===== src/rtl/model_trainer_differentiation_controller.sv =====
// model_trainer_differentiation_controller: streams samples through shared sub/div units and emits (x[i]-x[i-1])/LENGTH per index.
// Optional MODEL_TRAINER_DIFFERENTIATION_UNIT_SKIP_EN bypasses the divider when the latched period is 1.
module model_trainer_differentiation_controller #(
  parameter int DATA_SIZE    = 64,
  parameter int CONTROL_SIZE = 64
) (
  input  logic                    clk,
  input  logic                    rst_n,
  input  logic                    start,
  output logic                    ready,
  output logic                    error,
  input  logic [CONTROL_SIZE-1:0] size_in,
  input  logic [DATA_SIZE-1:0]    length_in,
  output logic                    data_enable,
  input  logic                    data_in_enable,
  input  logic [DATA_SIZE-1:0]    data_in,
  output logic                    sub_start,
  output logic [DATA_SIZE-1:0]    sub_a,
  output logic [DATA_SIZE-1:0]    sub_b,
  input  logic                    sub_ready,
  input  logic [DATA_SIZE-1:0]    sub_result,
  output logic                    div_start,
  output logic [DATA_SIZE-1:0]    div_a,
  output logic [DATA_SIZE-1:0]    div_b,
  input  logic                    div_ready,
  input  logic [DATA_SIZE-1:0]    div_result,
  output logic                    data_out_enable,
  output logic [DATA_SIZE-1:0]    data_out,
  output logic [CONTROL_SIZE-1:0] index_out
);
  typedef enum logic [2:0] {IDLE, INPUT, SUB, DIV, EMIT, DONE} state_t;
  state_t state, state_nx;
  logic first;
  logic [CONTROL_SIZE-1:0] size_r, idx;
  logic [DATA_SIZE-1:0] len_r, x_r, prev, diff_r;
  logic len_zero, unit_skip, bypass;
  assign len_zero = len_r == '0;
`ifdef MODEL_TRAINER_DIFFERENTIATION_UNIT_SKIP_EN
  assign unit_skip = len_r == DATA_SIZE'(1);
`else
  assign unit_skip = 1'b0;
`endif
  assign bypass = len_zero || unit_skip;
  always_ff @(posedge clk or negedge rst_n)
    if (!rst_n) state <= IDLE;
    else state <= state_nx;
  always_comb begin
    state_nx        = state;
    ready           = state == DONE;
    data_enable     = state == INPUT;
    sub_start       = state == SUB && first;
    div_start       = state == DIV && first;
    data_out_enable = state == EMIT;
    sub_a           = x_r;
    sub_b           = prev;
    div_a           = diff_r;
    div_b           = len_r;
    case (state)
      IDLE:    if (start) state_nx = size_in == '0 ? DONE : INPUT;
      INPUT:   if (data_in_enable) state_nx = SUB;
      SUB:     if (sub_ready) state_nx = bypass ? EMIT : DIV;
      DIV:     if (div_ready) state_nx = EMIT;
      EMIT:    state_nx = idx == size_r - CONTROL_SIZE'(1) ? DONE : INPUT;
      default: state_nx = IDLE;
    endcase
  end
  // first marks the entry cycle of SUB/DIV so each unit sees a single start pulse
  always_ff @(posedge clk or negedge rst_n)
    if (!rst_n) begin
      first     <= 1'b0;
      size_r    <= '0;
      len_r     <= '0;
      idx       <= '0;
      x_r       <= '0;
      prev      <= '0;
      diff_r    <= '0;
      error     <= 1'b0;
      data_out  <= '0;
      index_out <= '0;
    end else begin
      first <= 1'b0;
      case (state)
        IDLE: if (start) begin
          size_r <= size_in;
          len_r  <= length_in;
          idx    <= '0;
          prev   <= '0;
          error  <= length_in == '0;
        end
        INPUT: if (data_in_enable) begin
          x_r   <= data_in;
          first <= 1'b1;
        end
        SUB: if (sub_ready) begin
          prev   <= x_r;
          diff_r <= sub_result;
          first  <= !bypass;
          if (bypass) begin
            data_out  <= len_zero ? '0 : sub_result;
            index_out <= idx;
          end
        end
        DIV: if (div_ready) begin
          data_out  <= div_result;
          index_out <= idx;
        end
        EMIT:    idx <= idx + CONTROL_SIZE'(1);
        default: ;
      endcase
    end
endmodule


===== config.mk =====
export PLATFORM = ihp-sg13g2
export DESIGN_NAME = model_trainer_differentiation_controller
export DESIGN_NICKNAME = d
export VERILOG_FILES = /design/src/rtl/model_trainer_differentiation_controller.sv
export SDC_FILE = /design/constraint.sdc
export NUM_CORES = 1
export LEC_CHECK = 0
export BUFFER_PORTS_ARGS = -buffer_cell sg13g2_buf_2
export CAP_MARGIN = 10
export CORE_MARGIN = 20
export CORE_UTILIZATION = 40
export DETAILED_ROUTE_END_ITERATION = 16
export SLEW_MARGIN = 15
export SYNTH_ARGS = -nofsm -noshare
export SYNTH_HDL_FRONTEND = slang
export SYNTH_SLANG_ARGS = --single-unit
export TNS_END_PERCENT = 1

===== constraint.sdc =====
create_clock -name clk -period 2.4 [get_ports clk]
set_input_delay 0.36 -clock clk [delete_from_list [all_inputs] [get_ports clk]]
set_output_delay 0.36 -clock clk [all_outputs]
set_load 0.01 [all_outputs]

===== ihp-sg13g2_excerpts/config.mk =====
# Excerpt of ihp-sg13g2/config.mk
# A value set with ?= is a default, which the design's own settings replace.
export DONT_USE_CELLS += \
sg13g2_lgcp_1 \
sg13g2_sighold \
sg13g2_slgcp_1 \
sg13g2_dfrbp_2
export MIN_ROUTING_LAYER    ?= Metal2
export MAX_ROUTING_LAYER    ?= Metal5

===== ihp-sg13g2_excerpts/tech.lef =====
# Excerpt of ihp-sg13g2/lef/sg13g2_tech.lef
LAYER Metal2
  TYPE ROUTING ;
  DIRECTION VERTICAL ;
  PITCH 0.48 ;
  WIDTH 0.20 ;
END Metal2
LAYER Metal3
  TYPE ROUTING ;
  DIRECTION HORIZONTAL ;
  PITCH 0.42 ;
  WIDTH 0.20 ;
END Metal3
LAYER Metal4
  TYPE ROUTING ;
  DIRECTION VERTICAL ;
  PITCH 0.48 ;
  WIDTH 0.20 ;
END Metal4
LAYER Metal5
  TYPE ROUTING ;
  DIRECTION HORIZONTAL ;
  PITCH 0.42 ;
  WIDTH 0.20 ;
END Metal5
# Excerpt of ihp-sg13g2/lef/sg13g2_stdcell.lef
SITE CoreSite
  CLASS CORE ;
  SIZE 0.48 BY 3.78 ;
END CoreSite

===== ihp-sg13g2_excerpts/setRC.tcl =====
# Excerpt of ihp-sg13g2/setRC.tcl
# kohm/um and pF/um, for estimates until the routed wires are extracted.
set_layer_rc -layer Metal2 -resistance 2.53519E-03 -capacitance 1.69121E-04
set_layer_rc -layer Metal3 -resistance 1.54329E-03 -capacitance 1.82832E-04
set_layer_rc -layer Metal4 -resistance 6.31424E-04 -capacitance 1.66454E-04
set_layer_rc -layer Metal5 -resistance 6.84051E-04 -capacitance 8.57431E-05
set_wire_rc -signal -resistance 2.07259E-03 -capacitance 1.73072E-04
set_wire_rc -clock -resistance 2.48603E-03 -capacitance 1.44812E-04

===== ihp-sg13g2_excerpts/cells.lib =====
/* An excerpt, not the whole library; the values are those that the flow read. Cells: for some kinds
   of gate, the type with the most instances after synthesis of run 1. It also covers part of the
   worst setup path after synthesis of run 1. Delay tables are given for some arcs of that path, cut
   to the rows and columns near its slews and loads. Where several tables fit an arc's edges, the
   slowest sets its delay; tables that set no delay on this path are left out. The other tables are
   samples, cut to their first index points. Other cells, attributes and tables are omitted. */
/* ihp-sg13g2/lib/sg13g2_stdcell_typ_1p20V_25C.lib */
library (sg13g2_stdcell_typ_1p20V_25C) {
  delay_model : table_lookup;
  capacitive_load_unit (1,pf);
  leakage_power_unit : "1pW";
  time_unit : "1ns";
  voltage_unit : "1V";
  nom_temperature : 25;
  nom_voltage : 1.2;
  operating_conditions (sg13g2_stdcell_typ_1p20V_25C) {
    process : 1;
    temperature : 25;
    voltage : 1.2;
  }
  lu_table_template (TIMING_DELAY_7x7ds1) {
    variable_1 : input_net_transition;
    variable_2 : total_output_net_capacitance;
  }
  power_lut_template (passive_POWER_7x1ds1) {
    variable_1 : input_transition_time;
  }
  cell (sg13g2_buf_1) {
    area : 7.2576;
    cell_leakage_power : 110.317;
    pin (X) {
      direction : "output";
      function : "A";
      max_capacitance : 0.3;
    }
    pin (A) {
      direction : "input";
      capacitance : 0.00226339;
      rise_capacitance : 0.00229273;
      fall_capacitance : 0.00223405;
    }
  }
  cell (sg13g2_buf_4) {
    area : 14.5152;
    pin (X) {
      direction : "output";
      function : "A";
      max_capacitance : 1.2;
      timing () {
        related_pin : "A";
        timing_sense : positive_unate;
        timing_type : combinational;
        cell_fall (TIMING_DELAY_7x7ds1) {
          index_1 ("0.0186, 0.0966, 0.174");
          index_2 ("0.001, 0.0936");
          values ( \
            "0.0624446, 0.126646", \
            "0.0998451, 0.165055", \
            "0.124525, 0.191821" \
          );
        }
      }
    }
    pin (A) {
      direction : "input";
      capacitance : 0.00370215;
      rise_capacitance : 0.0038592;
      fall_capacitance : 0.00354511;
    }
  }
  cell (sg13g2_dfrbpq_1) {
    area : 48.9888;
    cell_leakage_power : 510.516;
    pin (Q) {
      direction : "output";
      function : "IQ";
      max_capacitance : 0.3;
    }
    pin (CLK) {
      direction : "input";
      capacitance : 0.00276968;
      rise_capacitance : 0.00296935;
      fall_capacitance : 0.00253673;
      internal_power () {
        rise_power (passive_POWER_7x1ds1) {
          index_1 ("0.0186, 0.0966, 0.174");
          values ( \
            "0.0110468, 0.0106605, 0.0106869" \
          );
        }
      }
    }
    pin (D) {
      direction : "input";
      capacitance : 0.00141962;
      rise_capacitance : 0.00140953;
      fall_capacitance : 0.00142972;
    }
    pin (RESET_B) {
      direction : "input";
      capacitance : 0.00508666;
      rise_capacitance : 0.00509659;
      fall_capacitance : 0.00507838;
    }
    ff (IQ,IQN) {
      clear : "RESET_B'";
      clocked_on : "CLK";
      next_state : "D";
    }
  }
  cell (sg13g2_inv_1) {
    area : 5.4432;
    cell_leakage_power : 63.0032;
    pin (Y) {
      direction : "output";
      function : "!(A)";
      max_capacitance : 0.3;
    }
    pin (A) {
      direction : "input";
      capacitance : 0.00286745;
      rise_capacitance : 0.0029192;
      fall_capacitance : 0.00281571;
    }
  }
  cell (sg13g2_mux2_1) {
    area : 18.144;
    cell_leakage_power : 246.339;
    pin (X) {
      direction : "output";
      function : "(!S*A0)+(S*A1)";
      max_capacitance : 0.3;
    }
    pin (A0) {
      direction : "input";
      capacitance : 0.00278055;
      rise_capacitance : 0.00282301;
      fall_capacitance : 0.00273808;
    }
    pin (A1) {
      direction : "input";
      capacitance : 0.00288461;
      rise_capacitance : 0.0029269;
      fall_capacitance : 0.00284232;
    }
    pin (S) {
      direction : "input";
      capacitance : 0.00505031;
      rise_capacitance : 0.00509659;
      fall_capacitance : 0.00500403;
    }
  }
  cell (sg13g2_nand3_1) {
    area : 9.072;
    pin (Y) {
      direction : "output";
      function : "!(A*B*C)";
      max_capacitance : 0.3;
      timing () {
        related_pin : "B";
        timing_sense : negative_unate;
        timing_type : combinational;
        cell_fall (TIMING_DELAY_7x7ds1) {
          index_1 ("0.0186, 0.0966");
          index_2 ("0.001, 0.0234");
          values ( \
            "0.0533148, 0.188643", \
            "0.0793009, 0.223065" \
          );
        }
      }
    }
    pin (A) {
      direction : "input";
      capacitance : 0.00287977;
      rise_capacitance : 0.00291574;
      fall_capacitance : 0.0028438;
    }
    pin (B) {
      direction : "input";
      capacitance : 0.00300949;
      rise_capacitance : 0.00311491;
      fall_capacitance : 0.00290407;
    }
    pin (C) {
      direction : "input";
      capacitance : 0.00297917;
      rise_capacitance : 0.00310025;
      fall_capacitance : 0.00285809;
    }
  }
  cell (sg13g2_nor4_1) {
    area : 10.8864;
    pin (Y) {
      direction : "output";
      function : "!(A+B+C+D)";
      max_capacitance : 0.3;
      timing () {
        related_pin : "A";
        timing_sense : negative_unate;
        timing_type : combinational;
        cell_rise (TIMING_DELAY_7x7ds1) {
          index_1 ("0.0186, 0.0966, 0.174");
          index_2 ("0.001, 0.0234");
          values ( \
            "0.11587, 0.382602", \
            "0.141161, 0.408673", \
            "0.158012, 0.427982" \
          );
        }
      }
    }
    pin (A) {
      direction : "input";
      capacitance : 0.00298675;
      rise_capacitance : 0.0029524;
      fall_capacitance : 0.00302109;
    }
    pin (B) {
      direction : "input";
      capacitance : 0.003003;
      rise_capacitance : 0.00299387;
      fall_capacitance : 0.00301212;
    }
    pin (C) {
      direction : "input";
      capacitance : 0.00297233;
      rise_capacitance : 0.00298617;
      fall_capacitance : 0.00295848;
    }
    pin (D) {
      direction : "input";
      capacitance : 0.00283259;
      rise_capacitance : 0.00292446;
      fall_capacitance : 0.00274073;
    }
  }
  cell (sg13g2_or4_1) {
    area : 14.5152;
    pin (X) {
      direction : "output";
      function : "(A+B+C+D)";
      max_capacitance : 0.3;
      timing () {
        related_pin : "D";
        timing_sense : positive_unate;
        timing_type : combinational;
        cell_fall (TIMING_DELAY_7x7ds1) {
          index_1 ("0.0186, 0.0966");
          index_2 ("0.001, 0.0234");
          values ( \
            "0.140717, 0.227439", \
            "0.166576, 0.253652" \
          );
        }
      }
    }
    pin (A) {
      direction : "input";
      capacitance : 0.00258785;
      rise_capacitance : 0.00260102;
      fall_capacitance : 0.00257468;
    }
    pin (B) {
      direction : "input";
      capacitance : 0.00249715;
      rise_capacitance : 0.00253225;
      fall_capacitance : 0.00246206;
    }
    pin (C) {
      direction : "input";
      capacitance : 0.00246439;
      rise_capacitance : 0.00251537;
      fall_capacitance : 0.00241342;
    }
    pin (D) {
      direction : "input";
      capacitance : 0.00238229;
      rise_capacitance : 0.00248657;
      fall_capacitance : 0.00227801;
    }
  }
  cell (sg13g2_xnor2_1) {
    area : 14.5152;
    pin (Y) {
      direction : "output";
      function : "!(A^B)";
      max_capacitance : 0.3;
      timing () {
        related_pin : "B";
        timing_sense : positive_unate;
        timing_type : combinational;
        when : "A";
        cell_fall (TIMING_DELAY_7x7ds1) {
          index_1 ("0.0186, 0.0966, 0.174");
          index_2 ("0.001, 0.0234");
          values ( \
            "0.0719399, 0.16319", \
            "0.103958, 0.197621", \
            "0.124748, 0.219568" \
          );
        }
      }
    }
    pin (A) {
      direction : "input";
      capacitance : 0.00562179;
      rise_capacitance : 0.00565498;
      fall_capacitance : 0.0055886;
    }
    pin (B) {
      direction : "input";
      capacitance : 0.00508831;
      rise_capacitance : 0.00510961;
      fall_capacitance : 0.00506701;
    }
  }
}

== The excerpt's cells in the synthesized netlist of run 1 ==
{| class="wikitable"
|+ Cells by type
! cell type !! number !! area (µm²)
|-
| dfrbpq_1 || 517 || 25327.2
|-
| mux2_1 || 302 || 5479.5
|-
| buf_1 || 176 || 1277.3
|-
| inv_1 || 172 || 936.2
|-
| nand3_1 || 112 || 1016.1
|-
| nor4_1 || 78 || 849.1
|-
| xnor2_1 || 66 || 958.0
|-
| buf_4 || 12 || 174.2
|-
| or4_1 || 11 || 159.7
|-
| other types (24) || 706 || 7017.1
|-
| all cells || 2152 || 43194.4
|}

== Slew, load and delay along the worst setup path after synthesis of run 1 ==
OpenSTA, ideal clock, no wires.

* Kind: register -> register
* Clock arrival at the launching flip-flop: 0.0000 ns

{| class="wikitable"
|+ Arc by arc
! cell type !! pins !! transitions !! input transition (ns) !! fanout !! load (pF) !! arc delay (ns) !! arrival at the output (ns)
|-
| dfrbpq_1 || CLK to Q || rise to fall || 0.0000 || 1 || 0.0036 || 0.1515 || 0.1515
|-
| buf_4 || A to X || fall to fall || 0.0218 || 6 || 0.0194 || 0.0767 || 0.2283
|-
| nor4_1 || A to Y || fall to rise || 0.0299 || 1 || 0.0027 || 0.1393 || 0.3676
|-
| buf_2 || A to X || rise to rise || 0.1105 || 7 || 0.0216 || 0.1300 || 0.4976
|-
| nand3_1 || B to Y || rise to fall || 0.0578 || 1 || 0.0036 || 0.0822 || 0.5799
|-
| buf_4 || A to X || fall to fall || 0.0744 || 9 || 0.0311 || 0.1102 || 0.6901
|-
| or4_1 || B to X || fall to fall || 0.0398 || 1 || 0.0036 || 0.1984 || 0.8885
|-
| buf_4 || A to X || fall to fall || 0.0439 || 10 || 0.0285 || 0.0937 || 0.9822
|-
| or4_1 || D to X || fall to fall || 0.0371 || 1 || 0.0051 || 0.1626 || 1.1448
|-
| xnor2_1 || B to Y || fall to fall || 0.0488 || 1 || 0.0030 || 0.0926 || 1.2375
|-
| nor4_1 || A to Y || fall to rise || 0.0437 || 1 || 0.0031 || 0.1491 || 1.3866
|-
| nand4_1 || B to Y || rise to fall || 0.1168 || 1 || 0.0033 || 0.1210 || 1.5076
|-
| o21ai_1 || A1 to Y || fall to rise || 0.0885 || 1 || 0.0014 || 0.0953 || 1.6029
|}

* Data arrival time: 1.6029 ns
* Data required time: 2.2709 ns
* Slack: 0.6680 ns

==> flow_metrics.tcl, run 1 <==
set metrics [dict create \
    synthCells 2152 \
    drive_above_1_share_pct 28.6 \
    dp.final_hpwl_mm 99.3 \
    skew_ns 0.0408 \
    max_slew.worst_pin.slew_ns 0.545 \
    synth.distinct_cells 33 \
    insertion_delay_ns 0.36 \
    setup_tns_ns 0 \
    yosys-top-cells-count "dfrbpq_1 (517), mux2_1 (302), buf_1 (176)" \
    grt_pass1_vias 20200 \
    critical_path_arrival_ns 2.35 \
    antenna_found_initial 0 \
    end_kind "register" \
    grt_max_degree 17 \
    startpoint_type "register" \
    synth_top_flop_cell "dfrbpq_1" \
    syn_avg_cell_area_um2 20.1 \
    metal4_usage_pct 0.734 \
    yosysMostFrequentCell "dfrbpq_1" \
    grtUsagemetal2_pct 25.4 \
    synth_comb_area_leader "multiplexers" \
    drt_iter0_markers 1101 \
    seq_area_frac_synth_pct 58.6 \
    worstPathMaxFanout 7 \
    grt_pass1_wl_mm 169 \
    start_util_pct 40.5 \
    synth_top_area_cell "dfrbpq_1" \
    synthToLayoutAreaGrowth_pct 25.7 \
    yosys_warnings 1 \
    gp_congestion 0.626 \
    violations "max-fanout violations" \
    maxCapViolCount 0 \
    die_y_um 369 \
    drc_errors 0 \
    crit_type "register to register" \
    layout_setup_ws_ns 0.252 \
    cts_inserted_buffers 82 \
    dieArea_um2 136000 \
    synth_area_leaders "dfrbpq_1 (59%), mux2_1 (13%), buf_1 (3.0%)" \
    status "finished, violations left" \
    antenna_left 0 \
    n_antenna_cell 0 \
    total_leakage_power_nw 3680 \
    period_share_pct 89.5 \
    wire_per_inst_um 39.8 \
    synthSimpleGateAreaFrac_pct 12.5 \
    period_minus_slack_ns 2.15 \
    slew_headroom_pct 78.3 \
    setup_viol 0 \
    synth-compound-area-share_pct 5.84 \
    ctsResizeCount 0 \
    core_area_um2 107000 \
    dr.pass1.iters 5 \
    worstPathRequired_ns 2.60 \
    pre_cts_ws_ns 0.235 \
    netlist_area_um2 43200 \
    row_count 86 \
    vias 19200 \
    hold_path.class "input port to register" \
    synthMuxAreaShare_pct 12.8 \
    cts-root-buf "buf_16" \
    grt.overflow.total 0 \
    taps 0 \
    nFillCells 5849 \
    p_per_area_nw_per_um2 646 \
    viasPerCell 6.41 \
    die_x_um 369 \
    cts_tree "built" \
    h-tree-depth 4 \
    top_usage_layer "Metal2" \
    finalPower_w 0.0351 \
    portBuffers 715 \
    final-max-slew-violation-count 0 \
    post-cts-setup-buffer-count 0 \
    rsz0062_at_grt "no" \
    globalRoutemetal3Util_pct 18.4 \
    hold_viol 0 \
    timing.fmax_mhz 465 \
    peakVddDrop_uv 12300 \
    synthesis.nets 2478 \
    ys_ff_latch 517 \
    io_pins 716 \
    fanout_violations 1 \
    clock_path_buffers 3 \
    drt-total-wl_mm 119 \
    synthXorXnorAreaFrac_pct 3.76 \
    cts.sinks 517 \
    clk_pin_slew_ns 0.03 \
    grt_usage_pct 11.0 \
    nets 3307 \
    ctsHoldBuffers 0 \
    netlist.area_leader.share_pct 58.6 \
]
-- critical path: stages (launching register included) --
cell      delay, ns
dfrbpq_1       0.22
nor4_1         0.26
nand3_1        0.30
nor4_2         0.36
buf_1          0.22
a21o_1         0.15
nand4_1        0.11
nor4_1         0.14
nand4_1        0.16
o21ai_1        0.11
-- through the flow --
stage	hold WS [ns]	instances	area, um^2	utilization [%]
6_report	0.193	2995	54300	50.9
5_1_grt	0.0236	2995	54300	50.9
2_1_floorplan	0.288	2152	43200	-
3_3_place_gp	0.276	2896	49900	46.7
4_1_cts	0.129	2995	54300	50.9
3_5_place_dp	0.276	2897	49900	46.7
-- where the power goes --
part | internal (W) | total, W | switching, W
clock | 0.00589 | 0.00865 | 0.00276
combinational | 0.00421 | 0.00862 | 0.00440
sequential | 0.0162 | 0.0178 | 0.00168
total | 0.0263 | 0.0351 | 0.00884
-- per-layer routing --
layer   up-vias  wire length [um]
Metal2     9246             59200
Metal4       22              3940
Metal3      420             55100
Metal5        -               873
Metal1     9513                 -
-- registers in the layout (all words and copies together) (netlist names) --
| signal | count |
|---|---|
| data_out | 64 |
| div_a | 64 |
| div_b | 64 |
| error | 1 |
| first | 1 |
| idx | 64 |
| index_out | 64 |
| size_r | 64 |
| state | 3 |
| sub_a | 64 |
| sub_b | 64 |
-- layout by cell type, fill, tap and decap left out, types with 10 or more instances in the layout --
cell / count
buf_2: 731
dfrbpq_1: 517
mux2_1: 302
buf_1: 233
inv_1: 172
o21ai_1: 134
nand3_1: 112
buf_16: 97
nor2_1: 91
nand2_1: 78
nor4_1: 78
a22oi_1: 75
xnor2_1: 66
xor2_1: 46
nand4_1: 42
nor3_1: 36
a21oi_1: 26
and2_1: 20
and4_1: 15
and3_1: 14
nand2b_1: 13
or2_1: 11
or4_1: 11
nor2b_1: 11
a21o_1: 10
-- worst paths after layout --
kind	to	from	cells past startpoint	slack (ns)
max reg2reg	state[2]	size_r[1]	9	0.25
min	sub_a[19]	data_in[19]	2	0.19
max	state[2]	size_r[1]	9	0.25
min in group asynchronous	size_r[36]	rst_n	3	0.45
max in group asynchronous	sub_a[1]	rst_n	5	1.37
min reg2reg	index_out[39]	index_out[39]	2	0.28
-- cells by family after synthesis --
| family | Yosys count |
|---|---|
| xor+xnor | 112 |
| flops | 517 |
| mux | 303 |
| simple gates | 562 |
| buf+inv | 404 |
| compound gates | 254 |
-- cell type report --
class                      instances  area [um^2]  share of cell area (%)
sequential                       517        25300                    46.6
multi-input combinational       1231        15100                    27.7
timing repair buffer             977         8560                    15.8
clock buffer                      98         4420                    8.15
inverter                         172          936                    1.72
Power figures use the tool's default switching activity.
==> run 2, diff against run 1 <==
BUFFER_PORTS_ARGS = -buffer_cell sg13g2_buf_1   (was -buffer_cell sg13g2_buf_2)
GPL_TIMING_DRIVEN = 1   (was not set)
==> flow_metrics.tcl, run 2 (synthesis results as in run 1) <==
set metrics [dict create \
    vias 19400 \
    setup_tns_ns 0 \
    slew_headroom_pct 77.9 \
    r2r-end "state[2]" \
    seqPwrFrac_pct 51.7 \
    p_switching_w 0.00882 \
    setup_viol 0 \
    core_area_um2 107000 \
    p_sw_share_pct 25.5 \
    power_frac_comb_pct 23.3 \
    skew_ns 0.0108 \
    place_area_um2 48700 \
    antenna_found_initial 1 \
    clkPwrFrac_pct 25.1 \
    maxCapViolCount 0 \
    seq_area_um2 25300 \
    peakVddDrop_uv 11800 \
    row_count 86 \
    startpoint_type "register" \
    drt-total-wl_mm 119 \
    dieArea_um2 136000 \
    end_kind "register" \
    fanout_violations 1 \
    worstPathMaxFanout 8 \
    period_share_pct 87.3 \
    grt_pass1_wl_mm 170 \
    post-cts-setup-buffer-count 0 \
    final-max-slew-violation-count 0 \
    critical_path_arrival_ns 2.30 \
    die_y_um 369 \
    p_int_w 0.0257 \
    dp.final_hpwl_mm 99.6 \
    synthToLayoutAreaGrowth_pct 23.0 \
    hold_path.class "input port to register" \
    gp_congestion 0.626 \
    grt.overflow.total 0 \
    clock_path_buffers 3 \
    n_antenna_cell 0 \
    taps 0 \
    nFillCells 5842 \
    viasPerCell 6.45 \
    die_x_um 369 \
    grt_usage_pct 11.1 \
    final_cell_mix "buf_1 (944), dfrbpq_1 (517), mux2_1 (302)" \
    cts.sinks 517 \
    dr.pass1.iters 5 \
    start_util_pct 40.5 \
    reg2reg_depth 9 \
    multi_input_area_um2 15100 \
    r2r_start "size_r[0]" \
    r2r_slack_ns 0.30 \
    wire_per_inst_um 39.7 \
    rsz0062_at_grt "no" \
    finalPower_w 0.0345 \
    fin_area_um2 53100 \
    p_per_area_nw_per_um2 650 \
    violations "max-fanout violations" \
    cp-endpoint "state[2]" \
    crit_type "register to register" \
    cts_inserted_buffers 82 \
    clk_pin_slew_ns 0.03 \
    insertion_delay_ns 0.34 \
    drive_above_1_share_pct 5.32 \
    grt_max_degree 17 \
    period_minus_slack_ns 2.10 \
    worstPathRequired_ns 2.60 \
    h-tree-depth 4 \
    hold_viol 0 \
    io_pins 716 \
    ctsHoldBuffers 0 \
    cts-root-buf "buf_16" \
    drt_iter0_markers 1163 \
    final_common_cell "buf_1" \
    portBuffers 715 \
    antenna_left 0 \
    cts_tree "built" \
    nets 3322 \
    status "finished, violations left" \
    grt_pass1_vias 20100 \
    total_leakage_power_nw 3720 \
    post-route-util_pct 49.8 \
    ctsResizeCount 0 \
    timing.fmax_mhz 477 \
    drc_errors 0 \
    holdWs_ns 0.213 \
    crit_path_start "size_r[0]" \
    max_slew.worst_pin.slew_ns 0.554 \
]
[run 2: changes by cell type in the layout (fill, tap and decap cells not counted), sizes merged]
cell  delta
buf     +15
[run 2: power groups by stage]
| stage | logic, W | registers, W | clock network [W] |
|---|---|---|---|
| after global placement | 0.00792 | 0.0178 | 0 |
| after CTS | 0.00806 | 0.0178 | 0.00871 |
| after detailed placement | 0.00797 | 0.0179 | 0 |
| after floorplan | 0.00450 | 0.0177 | 0 |
| final | 0.00803 | 0.0178 | 0.00866 |
| after global routing | 0.00871 | 0.0181 | 0.00903 |
[run 2: routing by layer]
layer / vias to the layer above / wire [um] / track usage [%]
Metal1: 9545 / - / -
Metal2: 9359 / 58900 / 26.1
Metal3: 484 / 56100 / 18.7
Metal4: 14 / 4000 / 0.392
Metal5: - / 431 / 0.117
[run 2: layout make-up]
type,count,area share [%]
clock buffers,98,8.32
inverters,172,1.76
flip-flops and latches,517,47.7
repair buffers,992,13.9
multi-input cells,1231,28.3
[run 2: worst max-delay path, stage by stage (launching register included)]
cell,delay [ns]
dfrbpq_1,0.23
nor4_1,0.25
nand3_1,0.31
nor4_2,0.31
buf_2,0.20
mux2_1,0.13
nand4_1,0.11
nor4_1,0.18
nand4_1,0.14
o21ai_1,0.11
[run 2: worst min path at each step]
stage                    from       endpoint  slack [ns]  cells past startpoint
2_1_floorplan   index_out[10]  index_out[10]        0.29                      2
3_3_place_gp    index_out[19]  index_out[19]        0.27                      2
3_5_place_dp     index_out[2]   index_out[2]        0.28                      2
4_1_cts        sub_result[18]      div_a[18]        0.13                      2
5_1_grt        sub_result[47]      div_a[47]        0.13                      2
6_report       sub_result[28]      div_a[28]        0.21                      2
[run 2: per-stage QoR]
step	setup slack (ns)	std cells
floorplan	0.668	2152
detailed placement	0.328	2912
CTS	0.322	3010
finish	0.305	3010
global placement	0.369	2910
global route	0.168	3010
==> run 3, diff against run 2 <==
ABC_AREA = 1   (was not set)
TNS_END_PERCENT = 100   (was 1)
==> flow_metrics.tcl, run 3 <==
set metrics [dict create \
    status "finished, violations left" \
    violations "max-fanout violations, negative setup slack" \
    layout_setup_ws_ns -2.13 \
    h-tree-depth 4 \
    synthesis.nets 2723 \
    start_util_pct 40.6 \
    grt_pass1_wl_mm 167 \
    cts_inserted_buffers 82 \
    synthMuxAreaShare_pct 7.92 \
    dp_cells 3468 \
    critical_path_arrival_ns 4.74 \
    setup_tns_ns -31.99 \
    wire_per_inst_um 31.6 \
    total_leakage_power_nw 3400 \
    synth_top_area_cell "dfrbpq_1" \
    grt.overflow.total 0 \
    synth_area_leaders "dfrbpq_1 (60%), mux2_1 (7.9%), nand2_1 (5.6%)" \
    final_cell_mix "buf_1 (1184), dfrbpq_1 (514), nand2_1 (317)" \
    cts_tree "built" \
    finalPower_w 0.0342 \
    seq_area_frac_synth_pct 59.8 \
    worstPathMaxFanout 4 \
    drt_iter0_markers 908 \
    synthToLayoutAreaGrowth_pct 31.2 \
    clk_pin_slew_ns 0.03 \
    synth_comb_area_leader "simple AND/OR/NAND/NOR gates" \
    p_per_area_nw_per_um2 615 \
    die_y_um 366 \
    maxCapViolCount 0 \
    slowest_delay_ns 0.20 \
    drive_above_1_share_pct 7.83 \
    dp.final_hpwl_mm 92.4 \
    dieArea_um2 134000 \
    portBuffers 715 \
    grt_usage_pct 11.0 \
    cp_common_cell "nor3_2" \
    synth.distinct_cells 33 \
    timing.fmax_mhz 221 \
    row_count 85 \
    hold_viol 0 \
    grt_pass1_vias 21800 \
    grt_max_degree 17 \
    syn_avg_cell_area_um2 17.7 \
    nets 3925 \
    dr.pass1.iters 5 \
    vias 20600 \
    hold_path.class "input port to register" \
    ys_ff_latch 517 \
    cts-root-buf "buf_16" \
    insertion_delay_ns 0.35 \
    drc_errors 0 \
    rsz0062_at_grt "yes" \
    final_common_cell "buf_1" \
    antenna_found_initial 1 \
    worstPathRequired_ns 2.61 \
    slew_headroom_pct 80.8 \
    n_antenna_cell 0 \
    synthXorXnorAreaFrac_pct 1.71 \
    clock_path_buffers 3 \
    startpoint_type "register" \
    pre_cts_ws_ns -2.23 \
    max_slew.worst_pin.slew_ns 0.482 \
    yosys-top-cells-count "dfrbpq_1 (517), inv_1 (333), nand2_1 (329)" \
    gp_congestion 0.613 \
    taps 0 \
    synth_top_flop_cell "dfrbpq_1" \
    peakVddDrop_uv 12200 \
    synth-compound-area-share_pct 7.13 \
    skew_ns 0.0256 \
    netlist.area_leader.share_pct 59.8 \
    period_minus_slack_ns 4.53 \
    io_pins 716 \
    synthSimpleGateAreaFrac_pct 16.5 \
    final-max-slew-violation-count 0 \
    antenna_left 0 \
    end_kind "register" \
    crit_type "register to register" \
    yosysMostFrequentCell "dfrbpq_1" \
    fanout_violations 1 \
    die_x_um 366 \
    cpMaxStageDelayCell "nand4_1" \
    fin_cells 3613 \
    drt-total-wl_mm 114 \
    synthCells 2397 \
    setup_viol 35 \
    period_share_pct 189 \
    cts.sinks 517 \
    viasPerCell 5.69 \
    core_area_um2 104000 \
    netlist_area_um2 42400 \
    yosys_warnings 1 \
]
-- run 3: timing repair --
item                                    CTS  global route
hold endpoints to repair                  0             0
setup buffers                           180            30
pin swaps                                20            36
endpoints found under the setup margin   33            38
hold buffers                              0             0
resized for setup                        37            72
-- run 3: kinds of logic (layout without fill, tap and decap cells) --
kind of cell              count (synthesis)  in the layout
AOI/OAI and AO/OA                       328            328
buffers and inverters                   479           1695
xor gates and xnor gates                 50             50
muxes                                   185            185
DFF                                     517            517
and+or+nand+nor                         838            838
-- run 3: through the flow --
| step | instance area (um^2) | hold slack [ns] | utilization (%) |
|---|---|---|---|
| 2_1_floorplan | 42500 | 0.276 | - |
| 3_3_place_gp | 50400 | 0.276 | 48.3 |
| 3_5_place_dp | 50400 | 0.281 | 48.3 |
| 4_1_cts | 56000 | 0.121 | 53.6 |
| 5_1_grt | 55600 | 0.0881 | 53.3 |
| 6_report | 55600 | 0.183 | 53.3 |
-- run 3: metal layers --
layer	GRT usage (%)	share of wire, %	routed length (um)	vias up
Metal1	-	-	-	10700
Metal2	25.7	50	57100	9512
Metal3	18.7	48	54200	329
Metal4	0.276	2.3	2610	8
Metal5	0	0.039	44	-
-- run 3: path summary, 6_finish.rpt --
path	startpoint	to	cells past startpoint	slack, ns
max in group asynchronous	rst_n	sub_a[61]	4	1.29
min in group asynchronous	rst_n	sub_b[39]	1	0.34
min	div_result[33]	data_out[33]	3	0.18
min reg2reg	data_out[59]	data_out[59]	2	0.29
max	size_r[1]	state[2]	33	-2.13
max reg2reg	size_r[1]	state[2]	33	-2.13
-- run 3: critical path, delay by kind of cell (launching register included) --
family                 cells  cell delay [ns]
XOR/XNOR                   2             0.18
flip-flops                 1             0.18
AND/OR/NAND/NOR           27             3.65
AO/OA/AOI/OAI              1             0.06
buffers and inverters      3             0.35
-- run 3: final cells by class --
type                       instances  area, um^2
fill                            5757       48800
sequential                       517       25300
multi-input combinational       1401       14400
timing repair buffer            1256        9540
clock buffer                      98        4420
inverter                         341        1920
-- run 3: power by group --
part           switching, W  total (W)  internal [W]
Combinational       0.00440    0.00778       0.00338
Sequential          0.00150     0.0178        0.0163
Clock               0.00278    0.00867       0.00589
